$ cat src/rtl/wb_burst_master.sv
// Pipelined Wishbone burst master.
//
// Turns one command (direction, start word address, word count - 1) into a burst of
// single-word pipelined WB requests. Write words come in on a valid/ready stream and
// read words leave on a valid-only stream. A burst ends when every accepted request
// has been acknowledged (o_done), or aborts with o_done + o_error when the bus makes
// no progress for ACK_TIMEOUT cycles.
//
// Ports:
//   i_clk, i_rst_n               clock (posedge), asynchronous active-low reset
//   i_cmd_*/o_cmd_ready          command handshake, accepted only in idle
//   i_wdata*/o_wdata_ready       write-word stream
//   o_rdata_valid/o_rdata        read-word stream, single-cycle, no backpressure
//   o_done/o_error               end-of-burst pulse, error marks a timeout abort
//   o_wb_*/i_wb_*                pipelined Wishbone master signals, all outputs registered
module wb_burst_master #(
  parameter int unsigned WB_ADDR_WIDTH   = 6,
  parameter int unsigned LEN_WIDTH       = 8,
  parameter int unsigned MAX_OUTSTANDING = 4,
  parameter int unsigned ACK_TIMEOUT     = 255
) (
  input  logic                     i_clk,
  input  logic                     i_rst_n,
  input  logic                     i_cmd_valid,
  output logic                     o_cmd_ready,
  input  logic                     i_cmd_we,
  input  logic [WB_ADDR_WIDTH-1:0] i_cmd_addr,
  input  logic [LEN_WIDTH-1:0]     i_cmd_len,
  input  logic                     i_wdata_valid,
  output logic                     o_wdata_ready,
  input  logic [31:0]              i_wdata,
  output logic                     o_rdata_valid,
  output logic [31:0]              o_rdata,
  output logic                     o_done,
  output logic                     o_error,
  output logic                     o_wb_cyc,
  output logic                     o_wb_stb,
  input  logic                     i_wb_stall,
  input  logic                     i_wb_ack,
  output logic                     o_wb_we,
  output logic [WB_ADDR_WIDTH-1:0] o_wb_addr,
  output logic [31:0]              o_wb_data,
  output logic [3:0]               o_wb_sel,
  input  logic [31:0]              i_wb_data
);

  localparam int unsigned RemW = LEN_WIDTH + 1;
  localparam int unsigned OutW = 4;
  localparam int unsigned ToW  = 8;

  typedef enum logic [1:0] {StIdle, StReq, StDrain} state_e;

  state_e                   state_q, state_d;
  logic                     we_q, we_d;
  logic                     cyc_q, cyc_d;
  logic                     stb_q, stb_d;
  logic [WB_ADDR_WIDTH-1:0] addr_q, addr_d;
  logic [31:0]              wb_data_q, wb_data_d;
  logic [RemW-1:0]          remaining_q, remaining_d;
  logic [OutW-1:0]          outstanding_q, outstanding_d;
  logic [ToW-1:0]           timeout_q, timeout_d;
  logic                     rvalid_q, rvalid_d;
  logic [31:0]              rdata_q, rdata_d;
  logic                     done_q, done_d;
  logic                     error_q, error_d;

  logic            accept;
  logic            any_ack;
  logic            ack_v;
  logic [OutW-1:0] out_upd;
  logic            timeout_hit;
  logic            slot_free;
  logic            load;
  logic            wait_wdata;

  assign accept  = stb_q && !i_wb_stall;
  assign any_ack = cyc_q && i_wb_ack;
  // An ack with nothing outstanding is stray and must not move any state.
  assign ack_v   = any_ack && (outstanding_q != '0);
  assign out_upd = outstanding_q + OutW'(accept) - OutW'(ack_v);

  assign timeout_hit = (state_q != StIdle) && (timeout_q == ToW'(ACK_TIMEOUT));

  // A new request may be loaded when the STB slot is empty (or empties this cycle),
  // words remain, and the window still has room after this cycle's accept/ack.
  assign slot_free = (state_q == StReq) && !timeout_hit && (!stb_q || accept) &&
                     (remaining_q != '0) && (out_upd < OutW'(MAX_OUTSTANDING));
  assign load      = slot_free && (!we_q || i_wdata_valid);

  // Write burst idle on the bus, blocked only by the data source: not a bus timeout.
  assign wait_wdata = (state_q == StReq) && we_q && !stb_q && (outstanding_q == '0);

  always_comb begin
    state_d       = state_q;
    we_d          = we_q;
    cyc_d         = cyc_q;
    stb_d         = stb_q;
    addr_d        = addr_q;
    wb_data_d     = wb_data_q;
    remaining_d   = remaining_q;
    outstanding_d = out_upd;
    timeout_d     = timeout_q;
    rvalid_d      = ack_v && !we_q;
    rdata_d       = (ack_v && !we_q) ? i_wb_data : rdata_q;
    done_d        = 1'b0;
    error_d       = 1'b0;

    if (accept) begin
      addr_d = addr_q + WB_ADDR_WIDTH'(1);
      stb_d  = 1'b0;
    end
    if (load) begin
      stb_d       = 1'b1;
      remaining_d = remaining_q - RemW'(1);
      if (we_q) begin
        wb_data_d = i_wdata;
      end
    end

    if ((state_q == StIdle) || accept || any_ack) begin
      timeout_d = '0;
    end else if (cyc_q && !wait_wdata && (timeout_q != ToW'(ACK_TIMEOUT))) begin
      timeout_d = timeout_q + ToW'(1);
    end

    unique case (state_q)
      StIdle: begin
        outstanding_d = '0;
        if (i_cmd_valid) begin
          state_d     = StReq;
          we_d        = i_cmd_we;
          cyc_d       = 1'b1;
          stb_d       = 1'b0;
          addr_d      = i_cmd_addr;
          remaining_d = {1'b0, i_cmd_len} + RemW'(1);
        end
      end
      StReq: begin
        if (timeout_hit) begin
          state_d       = StIdle;
          cyc_d         = 1'b0;
          stb_d         = 1'b0;
          outstanding_d = '0;
          done_d        = 1'b1;
          error_d       = 1'b1;
        end else if ((remaining_d == '0) && !stb_d) begin
          state_d = StDrain;
        end
      end
      StDrain: begin
        if (timeout_hit) begin
          state_d       = StIdle;
          cyc_d         = 1'b0;
          stb_d         = 1'b0;
          outstanding_d = '0;
          done_d        = 1'b1;
          error_d       = 1'b1;
        end else if (outstanding_q == '0) begin
          // Registered count: done lands one cycle after the last read word.
          state_d = StIdle;
          cyc_d   = 1'b0;
          done_d  = 1'b1;
        end
      end
      default: begin
        state_d = StIdle;
        cyc_d   = 1'b0;
        stb_d   = 1'b0;
      end
    endcase
  end

  always_ff @(posedge i_clk or negedge i_rst_n) begin
    if (!i_rst_n) begin
      state_q       <= StIdle;
      we_q          <= 1'b0;
      cyc_q         <= 1'b0;
      stb_q         <= 1'b0;
      addr_q        <= '0;
      wb_data_q     <= '0;
      remaining_q   <= '0;
      outstanding_q <= '0;
      timeout_q     <= '0;
      rvalid_q      <= 1'b0;
      rdata_q       <= '0;
      done_q        <= 1'b0;
      error_q       <= 1'b0;
    end else begin
      state_q       <= state_d;
      we_q          <= we_d;
      cyc_q         <= cyc_d;
      stb_q         <= stb_d;
      addr_q        <= addr_d;
      wb_data_q     <= wb_data_d;
      remaining_q   <= remaining_d;
      outstanding_q <= outstanding_d;
      timeout_q     <= timeout_d;
      rvalid_q      <= rvalid_d;
      rdata_q       <= rdata_d;
      done_q        <= done_d;
      error_q       <= error_d;
    end
  end

  assign o_cmd_ready   = (state_q == StIdle);
  assign o_wdata_ready = we_q && slot_free;
  assign o_rdata_valid = rvalid_q;
  assign o_rdata       = rdata_q;
  assign o_done        = done_q;
  assign o_error       = error_q;
  assign o_wb_cyc      = cyc_q;
  assign o_wb_stb      = stb_q;
  assign o_wb_we       = we_q;
  assign o_wb_addr     = addr_q;
  assign o_wb_data     = wb_data_q;
  assign o_wb_sel      = 4'b1111;

endmodule

$ cat config.mk
export PLATFORM = asap7
export DESIGN_NAME = wb_burst_master
export DESIGN_NICKNAME = d
export VERILOG_FILES = /design/src/rtl/wb_burst_master.sv
export SDC_FILE = /design/constraint.sdc
export NUM_CORES = 1
export LEC_CHECK = 0
export BUFFER_PORTS_ARGS = -buffer_cell BUFx2_ASAP7_75t_R
export CAP_MARGIN = 20
export CORE_MARGIN = 1.2
export CORE_UTILIZATION = 53
export CORNER = BC
export CTS_BUF_LIST = BUFx16f_ASAP7_75t_R
export DETAILED_ROUTE_END_ITERATION = 8
export PLACE_DENSITY = 0.89
export SLEW_MARGIN = 40
export SYNTH_ARGS = -nofsm -noshare
export SYNTH_HDL_FRONTEND = slang
export SYNTH_SLANG_ARGS = --single-unit
$ cat constraint.sdc
# times in ps, capacitances in fF
create_clock -name i_clk -period 368 [get_ports i_clk]
set_clock_uncertainty 20 [all_clocks]
set_input_delay 36.8 -clock i_clk [delete_from_list [all_inputs] [get_ports i_clk]]
set_output_delay 36.8 -clock i_clk [all_outputs]
set_load 1 [all_outputs]
Yosys cells after proc, flatten, opt, wreduce, memory -nomap -nowiden
Cells that the tools add are included.

word-level totals
  bits in registers = 99
  bits of input ports = 85
  output and inout port bits = 82
  logic and storage cells = 98

cells by class
  add/sub/neg operators = 6
  magnitude comparators = 1
  eq/ne operators = 8
  multiplexer cells = 31
  reduce and logical (&&, ||, !) cells = 39

operators with widths
  operator                                            count
  two-way mux 9 bit                                   3
  two-way mux 6 bit                                   3
  logical AND 1 bit                                   17
  two-way mux 8 bit                                   2
  two-way mux 1 bit                                   12
  two-way mux 2 bit                                   5
  adder 8 x 1 -> 9 bit, second input constant         1
  zero test 9 bit                                     1
  nonzero test 9 bit                                  1
  subtractor 9 x 1 -> 9 bit, second input constant    1
  adder 8 x 1 -> 8 bit, second input constant         1
  equality test 8 bit, second input constant          1
  != test 8 bit, second input constant                1
  case mux 4 bit (2 select lines)                     1
  adder 6 x 1 -> 6 bit, second input constant         1
  zero test 1 bit                                     6
  case mux 2 bit (3 select lines)                     1
  AND reduction 3 bit                                 2
  adder 4 x 1 -> 4 bit                                1
  zero test 4 bit                                     1
  logical OR 1 bit                                    4
  < comparator 4 x 3 -> 1 bit, second input constant  1
  two-way mux 4 bit                                   1
  != test 2 bit, second input constant                2
  other kinds (12)                                    15

Logic depth before layout (Yosys ltp)
Gate-level depths: netlist (run 1).

  depth after elaboration = 14
  gate-level depth with buffers = 12

Worst setup path before layout (run 1)
OpenSTA, ideal clock, no wires.

  path kind = reg2reg
  start = reg outstanding_q[1]
  end = reg wb_data_q[0], in the netlist o_wb_data[0]
  setup time = 14.6 ps
  arrival = 314.3 ps
  data required time = 333.4 ps
  path slack = 19.1 ps
  stages on the path, launching flop included = 12
  path buffers = 1
  period minus slack after synthesis = 348.9 ps
  cell sequence = DFFASRHQNx1 -> AND4x2 -> NOR2x1 -> XOR2x2 -> NOR2x1 -> FAx1 -> XNOR2x1 -> OR5x1 -> AOI211x1 -> BUFx3 -> AND3x1 -> AO21x2

between the ends
  word-level cells in the longest chain between the ends = 7
  elaborated cells on any way between the ends = 8
  those cells by class = 2 x add/sub; 1 x order compare; 5 x reduce/logical

ends and longest elaborated chain
  element                                                       RTL line  text
  from (decl)                                                   60        logic [OutW-1:0] outstanding_q, outstanding_d;
  from (signal assigned)                                        196       outstanding_q <= outstanding_d;
  branches (longest 2 deep; another with adder 4 x 1 -> 4 bit)  n/a
  subtractor 4 x 1 -> 4 bit (*)                                 80        assign out_upd = outstanding_q + OutW'(accept) - OutW'(ack_v);
  < comparator 4 x 3 -> 1 bit (*)                               87        (remaining_q != '0) && (out_upd < OutW'(MAX_OUTSTANDING));
  logical AND 1 bit (*)                                         87
  logical AND 1 bit (*)                                         88        assign load = slot_free && (!we_q || i_wdata_valid);
  AND reduction 2 bit (no source line) (*)                      n/a
  to (signal assigned)                                          194       wb_data_q <= wb_data_d;
  to (decl)                                                     58        logic [31:0] wb_data_q, wb_data_d;

Every way passes the cells marked *.
A chain may end at the register's enable or synchronous reset.

Worst setup path after layout (run 1)
  start = reg cyc_q, in the netlist o_wb_cyc
  end = out o_wdata_ready

between the ends
  word-level cells in the longest chain between the ends = 6

ends and longest elaborated chain
  element                      RTL line  text
  from (decl)                  55        logic cyc_q, cyc_d;
  from (signal assigned)       191       cyc_q <= cyc_d;
  logical AND 1 bit            77        assign any_ack = cyc_q && i_wb_ack;
  logical AND 1 bit            79        assign ack_v = any_ack && (outstanding_q != '0);
  subtractor 4 x 1 -> 4 bit    80
  < comparator 4 x 3 -> 1 bit  87
  logical AND 1 bit            87
  logical AND 1 bit            206       assign o_wdata_ready = we_q && slot_free;
  to (decl)                    30        output logic o_wdata_ready,

Every way passes these cells.

==> impl_metrics.tcl, run 1 <==
set metrics [dict create \
    ys_seq_elements 99 \
    path_buf_inv 3 \
    wl_m4_um 237 \
    crit_type "reg2out" \
    cts_tree "done" \
    yosys.cell_count.top_type "DFFASRHQNx1" \
    ys_seq_area_frac 0.505 \
    dieArea_um2 203 \
    core_um2 137 \
    clockPowerShare 0.172 \
    maxCapViolCount 0 \
    syn_to_final_growth_pct 32.5 \
    critPathMaxStageDelay_ps 45 \
    arrival_ps 304 \
    ys_async_sr_fraction 1.00 \
    routed_wl_mm 1.72 \
    cp-start-kind "register" \
    port_buffers 162 \
    synth_area_leaders "DFFASRHQNx1 (50%), AND3x1 (6.1%), AO21x1 (6.0%)" \
    min_period_ps 361 \
    vias 5802 \
    grt_use_total 0.101 \
    firstDrtPassIters 4 \
    r2r_cells 13 \
    grt_max_degree 57 \
    synth_commonest_cells "DFFASRHQNx1 (99), INVx1 (88), AND3x1 (52)" \
    yosysTopAreaCell "DFFASRHQNx1" \
    grt_pass1_wl_mm 2.64 \
    slew-limit-headroom 0.546 \
    wl_per_cell_um 1.90 \
    hold_depth 3 \
    finalCritPeriodShare 0.980 \
    die_w_um 14.2 \
    combPwrFrac 0.505 \
    dp_slack_ps 20.4 \
    drv_slew 0 \
    drcViolationCount 0 \
    fin_nets 900 \
    wl_m2_um 524 \
    path_max_fanout 14 \
    crit_family "simple AND/OR/NAND/NOR gates" \
    synth.top_cell.area_share 0.505 \
    h-tree-depth 3 \
    drtAntennaViolNets 0 \
    p_seq_frac 0.322 \
    ys_types 39 \
    worstPathRequired_ps 311 \
    holdCritPathClass "in2reg" \
    netlist_instances 510 \
    place_congestion 0.581 \
    grt_overflow 0 \
    clock-root-buffer "BUFx16f" \
    synth_ff_type "DFFASRHQNx1" \
    peakVddDrop_uv 8930 \
    drt-vias-per-instance 6.43 \
    hold-path-endpoint "o_wb_data[30]$_DFFE_PN0P_" \
    r2r_start "o_wb_cyc$_DFFE_PN0P_" \
    status "completed" \
    avgSynthCellArea_um2 0.146 \
    io_pins 167 \
    dr_wl_m3_um 860 \
    drive_above_1_share 0.438 \
    ys_warn_count 1 \
    total_power_w 0.00226 \
    power_switching_w 0.000784 \
    switching_share 0.347 \
    dp_hpwl_mm 1.23 \
    worstSetupEndpointType "output port" \
    p_leak_nw 48.4 \
    syn_area_um2 74.4 \
    clock_latency_ps 38 \
    worstMarginPinSlew_ps 145 \
    setup_ws_ps 7.20 \
    die_y_um 14.2 \
    cts_buffer_depth 2 \
    grt_pass1_vias 5583 \
    max_freq_mhz 2770 \
    diodes 0 \
    cts_buffers 9 \
    clkTransAtPathRegs_ps 11 \
    min_from "i_wdata[30]" \
    r2r_end "o_wb_data[28]$_DFFE_PN0P_" \
    finalSetupViolCount 0 \
    worstPathCellList "INVx2 -> NAND2x2 -> NOR2x2 -> XOR2x2 -> NOR2x1 -> FAx1 -> XNOR2x1 -> OR5x1 -> AOI211x1 -> BUFx10 -> BUFx2" \
    power.density_mw_per_mm2 22900 \
    placementRows 43 \
    hold_viol 0 \
    fillers 599 \
    drtIter0Drc 164 \
    internal-power_w 0.00147 \
    initial_utilization 0.544 \
    cp_slowest_cell "DFFASRHQNx1" \
    reg2reg_setup_slack_ps 9 \
    clkSinkCount 99 \
]
## layout by cell type (no fill, tap or decap), types with 4 or more instances in the layout
cell type      n
INVx1         88
BUFx16f        9
OR2x2         10
AO21x2        29
OA21x2         5
AO21x1        51
AND3x1        52
DFFASRHQNx1   99
AND5x1         5
OAI21x1        8
NOR2x1         7
AO31x2         8
OR3x1         12
XNOR2x2        7
TIEHIx1      103
BUFx3         17
NAND2x1       11
INVx2          4
AND2x2        49
XOR2x2         7
OR4x1          6
BUFx2        197
## state kept, by name, indices dropped and copies added, names as in the netlist
signal / flops
o_done: 1
o_wb_cyc: 1
o_error: 1
o_wb_stb: 1
timeout_q: 8
o_wb_data: 32
remaining_q: 9
o_rdata: 32
o_wb_addr: 6
o_wb_we: 1
o_rdata_valid: 1
outstanding_q: 4
state_q: 2
## metrics by stage
| stage | hold slack (ps) | utilization | TNS, ps | instance area (um2) | instances |
|---|---|---|---|---|---|
| floorplan | -0.103 | - | 0 | 78.8 | 612 |
| global placement | 28.1 | 0.670 | 0 | 91.6 | 843 |
| detailed placement | 28.1 | 0.670 | 0 | 91.6 | 843 |
| CTS | 0.244 | 0.717 | 0 | 97.9 | 897 |
| global route | 0.566 | 0.721 | -1.26 | 98.6 | 903 |
| finish | 0.770 | 0.721 | 0 | 98.6 | 903 |
## final cells by class
class	count	area (um2)	area share
clock buffers	9	2.89	0.0293
clock inverters	5	0.394	0.00399
inverters	90	3.97	0.0402
multi-input cells	294	30.5	0.309
flip-flops and latches	99	37.5	0.381
well taps	86	2.51	0.0254
tie cells	103	4.51	0.0457
repair buffers	217	16.3	0.165
## power by group through the flow
| stage | sequential (W) | clock [W] | combinational [W] |
|---|---|---|---|
| after floorplan | 0.000729 | 0 | 0.000820 |
| after global placement | 0.000728 | 0 | 0.00106 |
| after detailed placement | 0.000732 | 0 | 0.00107 |
| after CTS | 0.000726 | 0.000392 | 0.00112 |
| after global routing | 0.000735 | 0.000402 | 0.00119 |
| final | 0.000727 | 0.000389 | 0.00114 |
## worst max path at each step
stage / startpoint / end / depth (start not counted)
floorplan: outstanding_q[1]$_DFF_PN0_ / o_wb_data[0]$_DFFE_PN0P_ / 11
global placement: o_wb_cyc$_DFFE_PN0P_ / o_wb_data[19]$_DFFE_PN0P_ / 11
detailed placement: o_wb_cyc$_DFFE_PN0P_ / o_wdata_ready / 11
CTS: o_wb_cyc$_DFFE_PN0P_ / o_wdata_ready / 11
global route: o_wb_cyc$_DFFE_PN0P_ / o_wdata_ready / 11
finish: o_wb_cyc$_DFFE_PN0P_ / o_wdata_ready / 11
## kinds of logic after synthesis
kind of cell,Yosys count,synth area share
compound gates,113,0.169
buf+inv,116,0.0866
other cells,1,0.000588
xor+xnor,16,0.0349
fa+ha+maj,1,0.00274
flops,99,0.505
simple gates,164,0.201
## layer usage
metal	track usage	part of all wire	vias up
M7	0	0	-
M6	0	0	0
M5	0.0389	0.055	0
M4	0.0354	0.14	99
M3	0.214	0.50	461
M2	0.208	0.31	3089
M1	-	-	2153
## worst register-to-register path, stage delays in order, from the launching register on
cell         delay [ps]
DFFASRHQNx1          45
INVx2                15
NAND2x2              16
NOR2x2               13
XOR2x2               28
NOR2x1               11
FAx1                 26
XNOR2x1              23
OR5x1                22
AOI211x1             14
BUFx3                22
BUFx3                14
NAND2x2              33
OA21x2               42
## what timing repair did
action,4_1_cts,5_1_grt
gates cloned,1,0
hold buffers,35,0
setup buffers,4,6
pin swaps,3,3
hold endpoints to repair,35,0
gates resized for setup,2,2
setup endpoints to repair,1,33
(Power assumes the default switching activity.)
==> run 2, diff against run 1 <==
BUFFER_PORTS_ARGS = not set   (was -buffer_cell BUFx2_ASAP7_75t_R)
CORE_UTILIZATION = 55   (was 53)
DONT_BUFFER_PORTS = 1   (was not set)
PLACE_DENSITY = 0.8   (was 0.89)
==> run 2 against run 1 <==
Sequential cell count is the same. Clock power rose by 4%. Global-route usage is 0.39 points higher. Sequential power hardly changed. Maximum frequency fell by 0.22%. Sequential share of layout area grew 1.3 points. Final cell count down 5.5%. Count of clock-buffer cells in the layout did not move. Combinational power is 4% lower. Largest power group unchanged.
==> impl_metrics.tcl, run 2 (synthesized netlist as in run 1, its figures left out) <==
set metrics [dict create \
    status "completed" \
    holdCritPathClass "in2reg" \
    layout_commonest_cell "BUFx2" \
    worstSetupEndpointType "output port" \
    finalCritPeriodShare 0.983 \
    drtIter0Drc 199 \
    dieArea_um2 197 \
    grt_pass1_wl_mm 2.66 \
    drive_above_1_share 0.401 \
    grt_use_total 0.105 \
    arrival_ps 305 \
    fin_util 0.727 \
    total_power_w 0.00223 \
    drcViolationCount 0 \
    max_freq_mhz 2770 \
    vias 5676 \
    maxCapViolCount 0 \
    h-tree-depth 3 \
    port_buffers 0 \
    wl_m2_um 510 \
    io_pins 167 \
    dr_wl_m3_um 872 \
    most-common-layout-cells "BUFx2 (148), TIEHIx1 (103), DFFASRHQNx1 (99)" \
    dp_hpwl_mm 1.10 \
    worstPathRequired_ps 311 \
    grt_max_degree 100 \
    die_y_um 14.0 \
    clock_latency_ps 39 \
    clkTransAtPathRegs_ps 14 \
    fin_nets 850 \
    worstMarginPinSlew_ps 233 \
    placementRows 42 \
    path_max_fanout 8 \
    slew-limit-headroom 0.272 \
    drv_slew 0 \
    cts_buffer_depth 2 \
    fillers 579 \
    die_w_um 14.0 \
    grt_pass1_vias 5393 \
    peakVddDrop_uv 9010 \
    initial_utilization 0.568 \
    ff_latch_area_um2 37.5 \
    grt_overflow 0 \
    min_period_ps 362 \
    crit_type "reg2out" \
    wl_per_cell_um 2.02 \
    setup_ws_ps 6.41 \
    multi_input_area_um2 30.4 \
    power.density_mw_per_mm2 23400 \
    core_um2 131 \
    syn_to_final_growth_pct 28.1 \
    drt-vias-per-instance 6.65 \
    p_leak_nw 47.0 \
    clkSinkCount 99 \
    diodes 0 \
    finalSetupViolCount 0 \
    dp_slack_ps 20.7 \
    cp-start-kind "register" \
    cts_buffers 9 \
    wl_m4_um 223 \
    routed_wl_mm 1.73 \
    hold_viol 0 \
    place_congestion 0.563 \
    cts_tree "done" \
    place_area_um2 79.7 \
    stdcell_area_um2 95.3 \
    drtAntennaViolNets 0 \
    firstDrtPassIters 3 \
    clock-root-buffer "BUFx16f" \
]
==> run 2: changes by cell type in the layout (fill, tap and decap cells not counted) <==
cell          change
NOR2x2            -1
BUFx3             -3
NAND2x1           +1
NOR2x1            +1
BUFx4             +1
INVx5             +1
NAND2x2           -1
BUFx8             +1
CKINVDCx6p67      +1
BUFx2            -49
==> run 2: final cells by class <==
class / count / share of cell area
Tap cell: 84 / 0.0257
Inverter: 90 / 0.0416
Sequential cell: 99 / 0.394
Tie cell: 103 / 0.0473
Clock buffer: 9 / 0.0303
Multi-Input combinational cell: 294 / 0.319
Timing Repair Buffer: 167 / 0.134
Clock inverter: 7 / 0.00887
==> run 2: through the flow <==
stage / cells / setup TNS [ps] / hold slack, ps
floorplan: 612 / 0 / -0.103
global placement: 679 / 0 / 7.78
detailed placement: 679 / 0 / 7.89
CTS: 835 / 0 / -10.2
global route: 853 / -4.94 / 1.20
finish: 853 / 0 / 1.27
==> run 2: path summary, 6_finish.rpt <==
check	slack (ps)	start	cells after the start	endpoint
max in group asynchronous	246	i_rst_n	3	o_rdata[13]$_DFFE_PN0P_
min in group asynchronous	5	i_rst_n	3	o_wb_data[3]$_DFFE_PN0P_
worst min register to register	29	timeout_q[5]$_DFFE_PN0P_	2	timeout_q[5]$_DFFE_PN0P_
worst min-delay path	1	i_wb_data[28]	3	o_rdata[28]$_DFFE_PN0P_
worst max-delay path	6	o_wb_cyc$_DFFE_PN0P_	10	o_wdata_ready
worst max register to register	9	o_wb_cyc$_DFFE_PN0P_	14	o_wb_data[29]$_DFFE_PN0P_
==> run 2: power by group <==
part | switching (W) | leakage, nW | internal (W)
Sequential | 0.0000976 | 11.1 | 0.000631
Clock | 0.000172 | 3.41 | 0.000235
Combinational | 0.000515 | 32.5 | 0.000580
==> run 2: critical path, cell delays in order (launching register included) <==
cell and delay, ps:
DFFASRHQNx1 47, INVx2 9, NAND2x1 15, NOR2x1 16
XOR2x2 30, NOR2x1 11, FAx1 27, XNOR2x1 10
OR5x1 40, AOI211x1 32, BUFx10 27
==> run 2: timing repair <==
item / CTS / global route
hold buffers: 140 / 9
setup endpoints to repair: 1 / 2
setup buffers: 0 / 7
gates cloned: 0 / 2
pin swaps: 0 / 4
endpoints found under the hold margin: 176 / 17
==> run 2: per-layer routing <==
layer	part of all wire	track usage
M4	0.13	0.0417
M3	0.51	0.225
M7	0	0
M2	0.30	0.202
M5	0.070	0.0466
M6	0	0
==> run 3, diff against run 2 <==
CORE_UTILIZATION = 30   (was 55)
PLACE_DENSITY = 0.53   (was 0.8)
==> run 3 against run 2 <==
Design area is 0.70% higher. Final cell count grew 3.4%. Sequential cell count stayed put. Maximum frequency rose by 1.9%. First-iteration DRC count down 31%. Die area is 67% higher. Via count fell by 4.9%. Routed wire length decreased by 2.5%. Combinational power barely moved. Sequential share of layout area is 0.28 points lower. Worst hold slack is essentially flat. Total power down 0.67%. Critical endpoint is now remaining_q[4]$_DFF_PN0_. Largest power group unchanged.
==> impl_metrics.tcl, run 3 (synthesized netlist as in run 1, its figures left out) <==
set metrics [dict create \
    path_max_fanout 7 \
    grt_overflow 0 \
    finalSetupViolCount 0 \
    multi_input_area_um2 30.4 \
    placementRows 57 \
    die_w_um 18.1 \
    cp-start-kind "register" \
    r2r_end "remaining_q[4]$_DFF_PN0_" \
    io_pins 167 \
    drive_above_1_share 0.400 \
    status "completed" \
    p_leak_nw 46.9 \
    crit_type "reg2reg" \
    worstPathCellList "INVx2 -> NAND2x1 -> NOR2x1 -> XOR2x2 -> NOR2x1 -> FAx1 -> XNOR2x1 -> OR5x1 -> BUFx3 -> BUFx3 -> AOI211x1 -> BUFx6f -> AO31x2 -> AO31x2" \
    drtAntennaViolNets 0 \
    initial_utilization 0.309 \
    most-common-layout-cells "BUFx2 (150), TIEHIx1 (103), DFFASRHQNx1 (99)" \
    routed_wl_mm 1.68 \
    rsz0062_at_grt "no" \
    grt_use_total 0.0608 \
    layout_commonest_cell "BUFx2" \
    reg2reg_setup_slack_ps 13 \
    r2r_start "o_wb_cyc$_DFFE_PN0P_" \
    fillers 1155 \
    maxCapViolCount 0 \
    worstSetupEndpointType "register" \
    core_um2 241 \
    wl_per_cell_um 1.91 \
    cts_buffers 9 \
    setup_tns_ps 0 \
    die_y_um 18.1 \
    diodes 0 \
    syn_to_final_growth_pct 29.0 \
    drtIter0Drc 138 \
    timing.hold.ws_ps 1.31 \
    ff_latch_area_um2 37.5 \
    clock-root-buffer "BUFx16f" \
    peakVddDrop_uv 5250 \
    arrival_ps 358 \
    drcViolationCount 0 \
    min_period_ps 355 \
    grt_max_degree 100 \
    max_freq_mhz 2820 \
    clkTransAtPathRegs_ps 11 \
    vias 5399 \
    cts_tree "done" \
    critPathMaxStageDelay_ps 48 \
    cts_buffer_depth 2 \
    hold_viol 0 \
    place_congestion 0.546 \
    worstPathRequired_ps 372 \
    cp_slowest_cell "DFFASRHQNx1" \
    h-tree-depth 3 \
    crit_family "simple AND/OR/NAND/NOR gates" \
    slew-limit-headroom 0.446 \
    drt-vias-per-instance 6.12 \
    r2r_cells 14 \
    fin_nets 850 \
    holdCritPathClass "in2async" \
    grt_pass1_wl_mm 2.59 \
    finalCritPeriodShare 0.964 \
    drv_slew 0 \
    port_buffers 0 \
    path_buf_inv 4 \
    worstMarginPinSlew_ps 177 \
    grt_pass1_vias 5406 \
    clkSinkCount 99 \
    power.density_mw_per_mm2 23100 \
    firstDrtPassIters 3 \
    dp_hpwl_mm 1.20 \
    clock_latency_ps 39 \
    dieArea_um2 329 \
]
## run 3: final cells by class
type	instances	share of cell area
sequential	99	0.391
inverter	90	0.0413
timing repair buffer	167	0.135
clock buffer	9	0.0301
multi-input combinational	294	0.316
tie	103	0.0469
clock inverter	6	0.00425
tap	114	0.0346
## run 3: power breakdown
group	total [W]	internal [W]	switching (W)
clock	0.000389	0.000229	0.000161
sequential	0.000723	0.000630	0.0000926
combinational	0.00110	0.000592	0.000510
total	0.00221	0.00145	0.000763
## run 3: stage by stage
stage                     instance area (um2)  setup WS (ps)  instances  power (W)  utilization
after detailed placement                 80.5           18.7        709    0.00164        0.334
final                                    96.0           13.2        882    0.00221        0.398
after global placement                   80.5           24.8        709    0.00163        0.334
after CTS                                94.8           1.28        870    0.00218        0.393
after global routing                     96.0           1.40        882    0.00230        0.398
after floorplan                          78.8           19.1        612    0.00155            -
## run 3: per-layer routing
metal | vias up | global-route usage | wire length, um
M1 | 2054 | - | -
M2 | 2898 | 0.124 | 563
M3 | 343 | 0.125 | 811
M4 | 104 | 0.0258 | 211
M5 | 0 | 0.0235 | 96
M6 | 0 | 0 | 0
M7 | - | 0 | 0
## run 3: how the worst max path moves through the flow
| stage | start | to | slack [ps] | cells past startpoint |
|---|---|---|---|---|
| after detailed placement | outstanding_q[3]$_DFF_PN0_ | o_wb_data[16]$_DFFE_PN0P_ | 19 | 12 |
| after floorplan | outstanding_q[1]$_DFF_PN0_ | o_wb_data[0]$_DFFE_PN0P_ | 19 | 11 |
| after global routing | o_wb_cyc$_DFFE_PN0P_ | remaining_q[3]$_DFF_PN0_ | 1 | 14 |
| final | o_wb_cyc$_DFFE_PN0P_ | remaining_q[4]$_DFF_PN0_ | 13 | 14 |
| after CTS | outstanding_q[3]$_DFF_PN0_ | o_wdata_ready | 1 | 10 |
| after global placement | outstanding_q[1]$_DFF_PN0_ | o_wb_data[28]$_DFFE_PN0P_ | 25 | 12 |
## run 3: repair_timing
item | CTS | global route
setup endpoints to repair | 1 | 7
hold buffers | 146 | 5
pin swaps | 0 | 3
hold endpoints to repair | 176 | 17
setup buffers | 0 | 6
## run 3: worst reg2reg max path, stage by stage, from the launching register on
cell	delay (ps)
DFFASRHQNx1	48
INVx2	9
NAND2x1	14
NOR2x1	15
XOR2x2	23
NOR2x1	11
FAx1	21
XNOR2x1	20
OR5x1	36
BUFx3	17
BUFx3	13
AOI211x1	33
BUFx6f	25
AO31x2	18
AO31x2	16
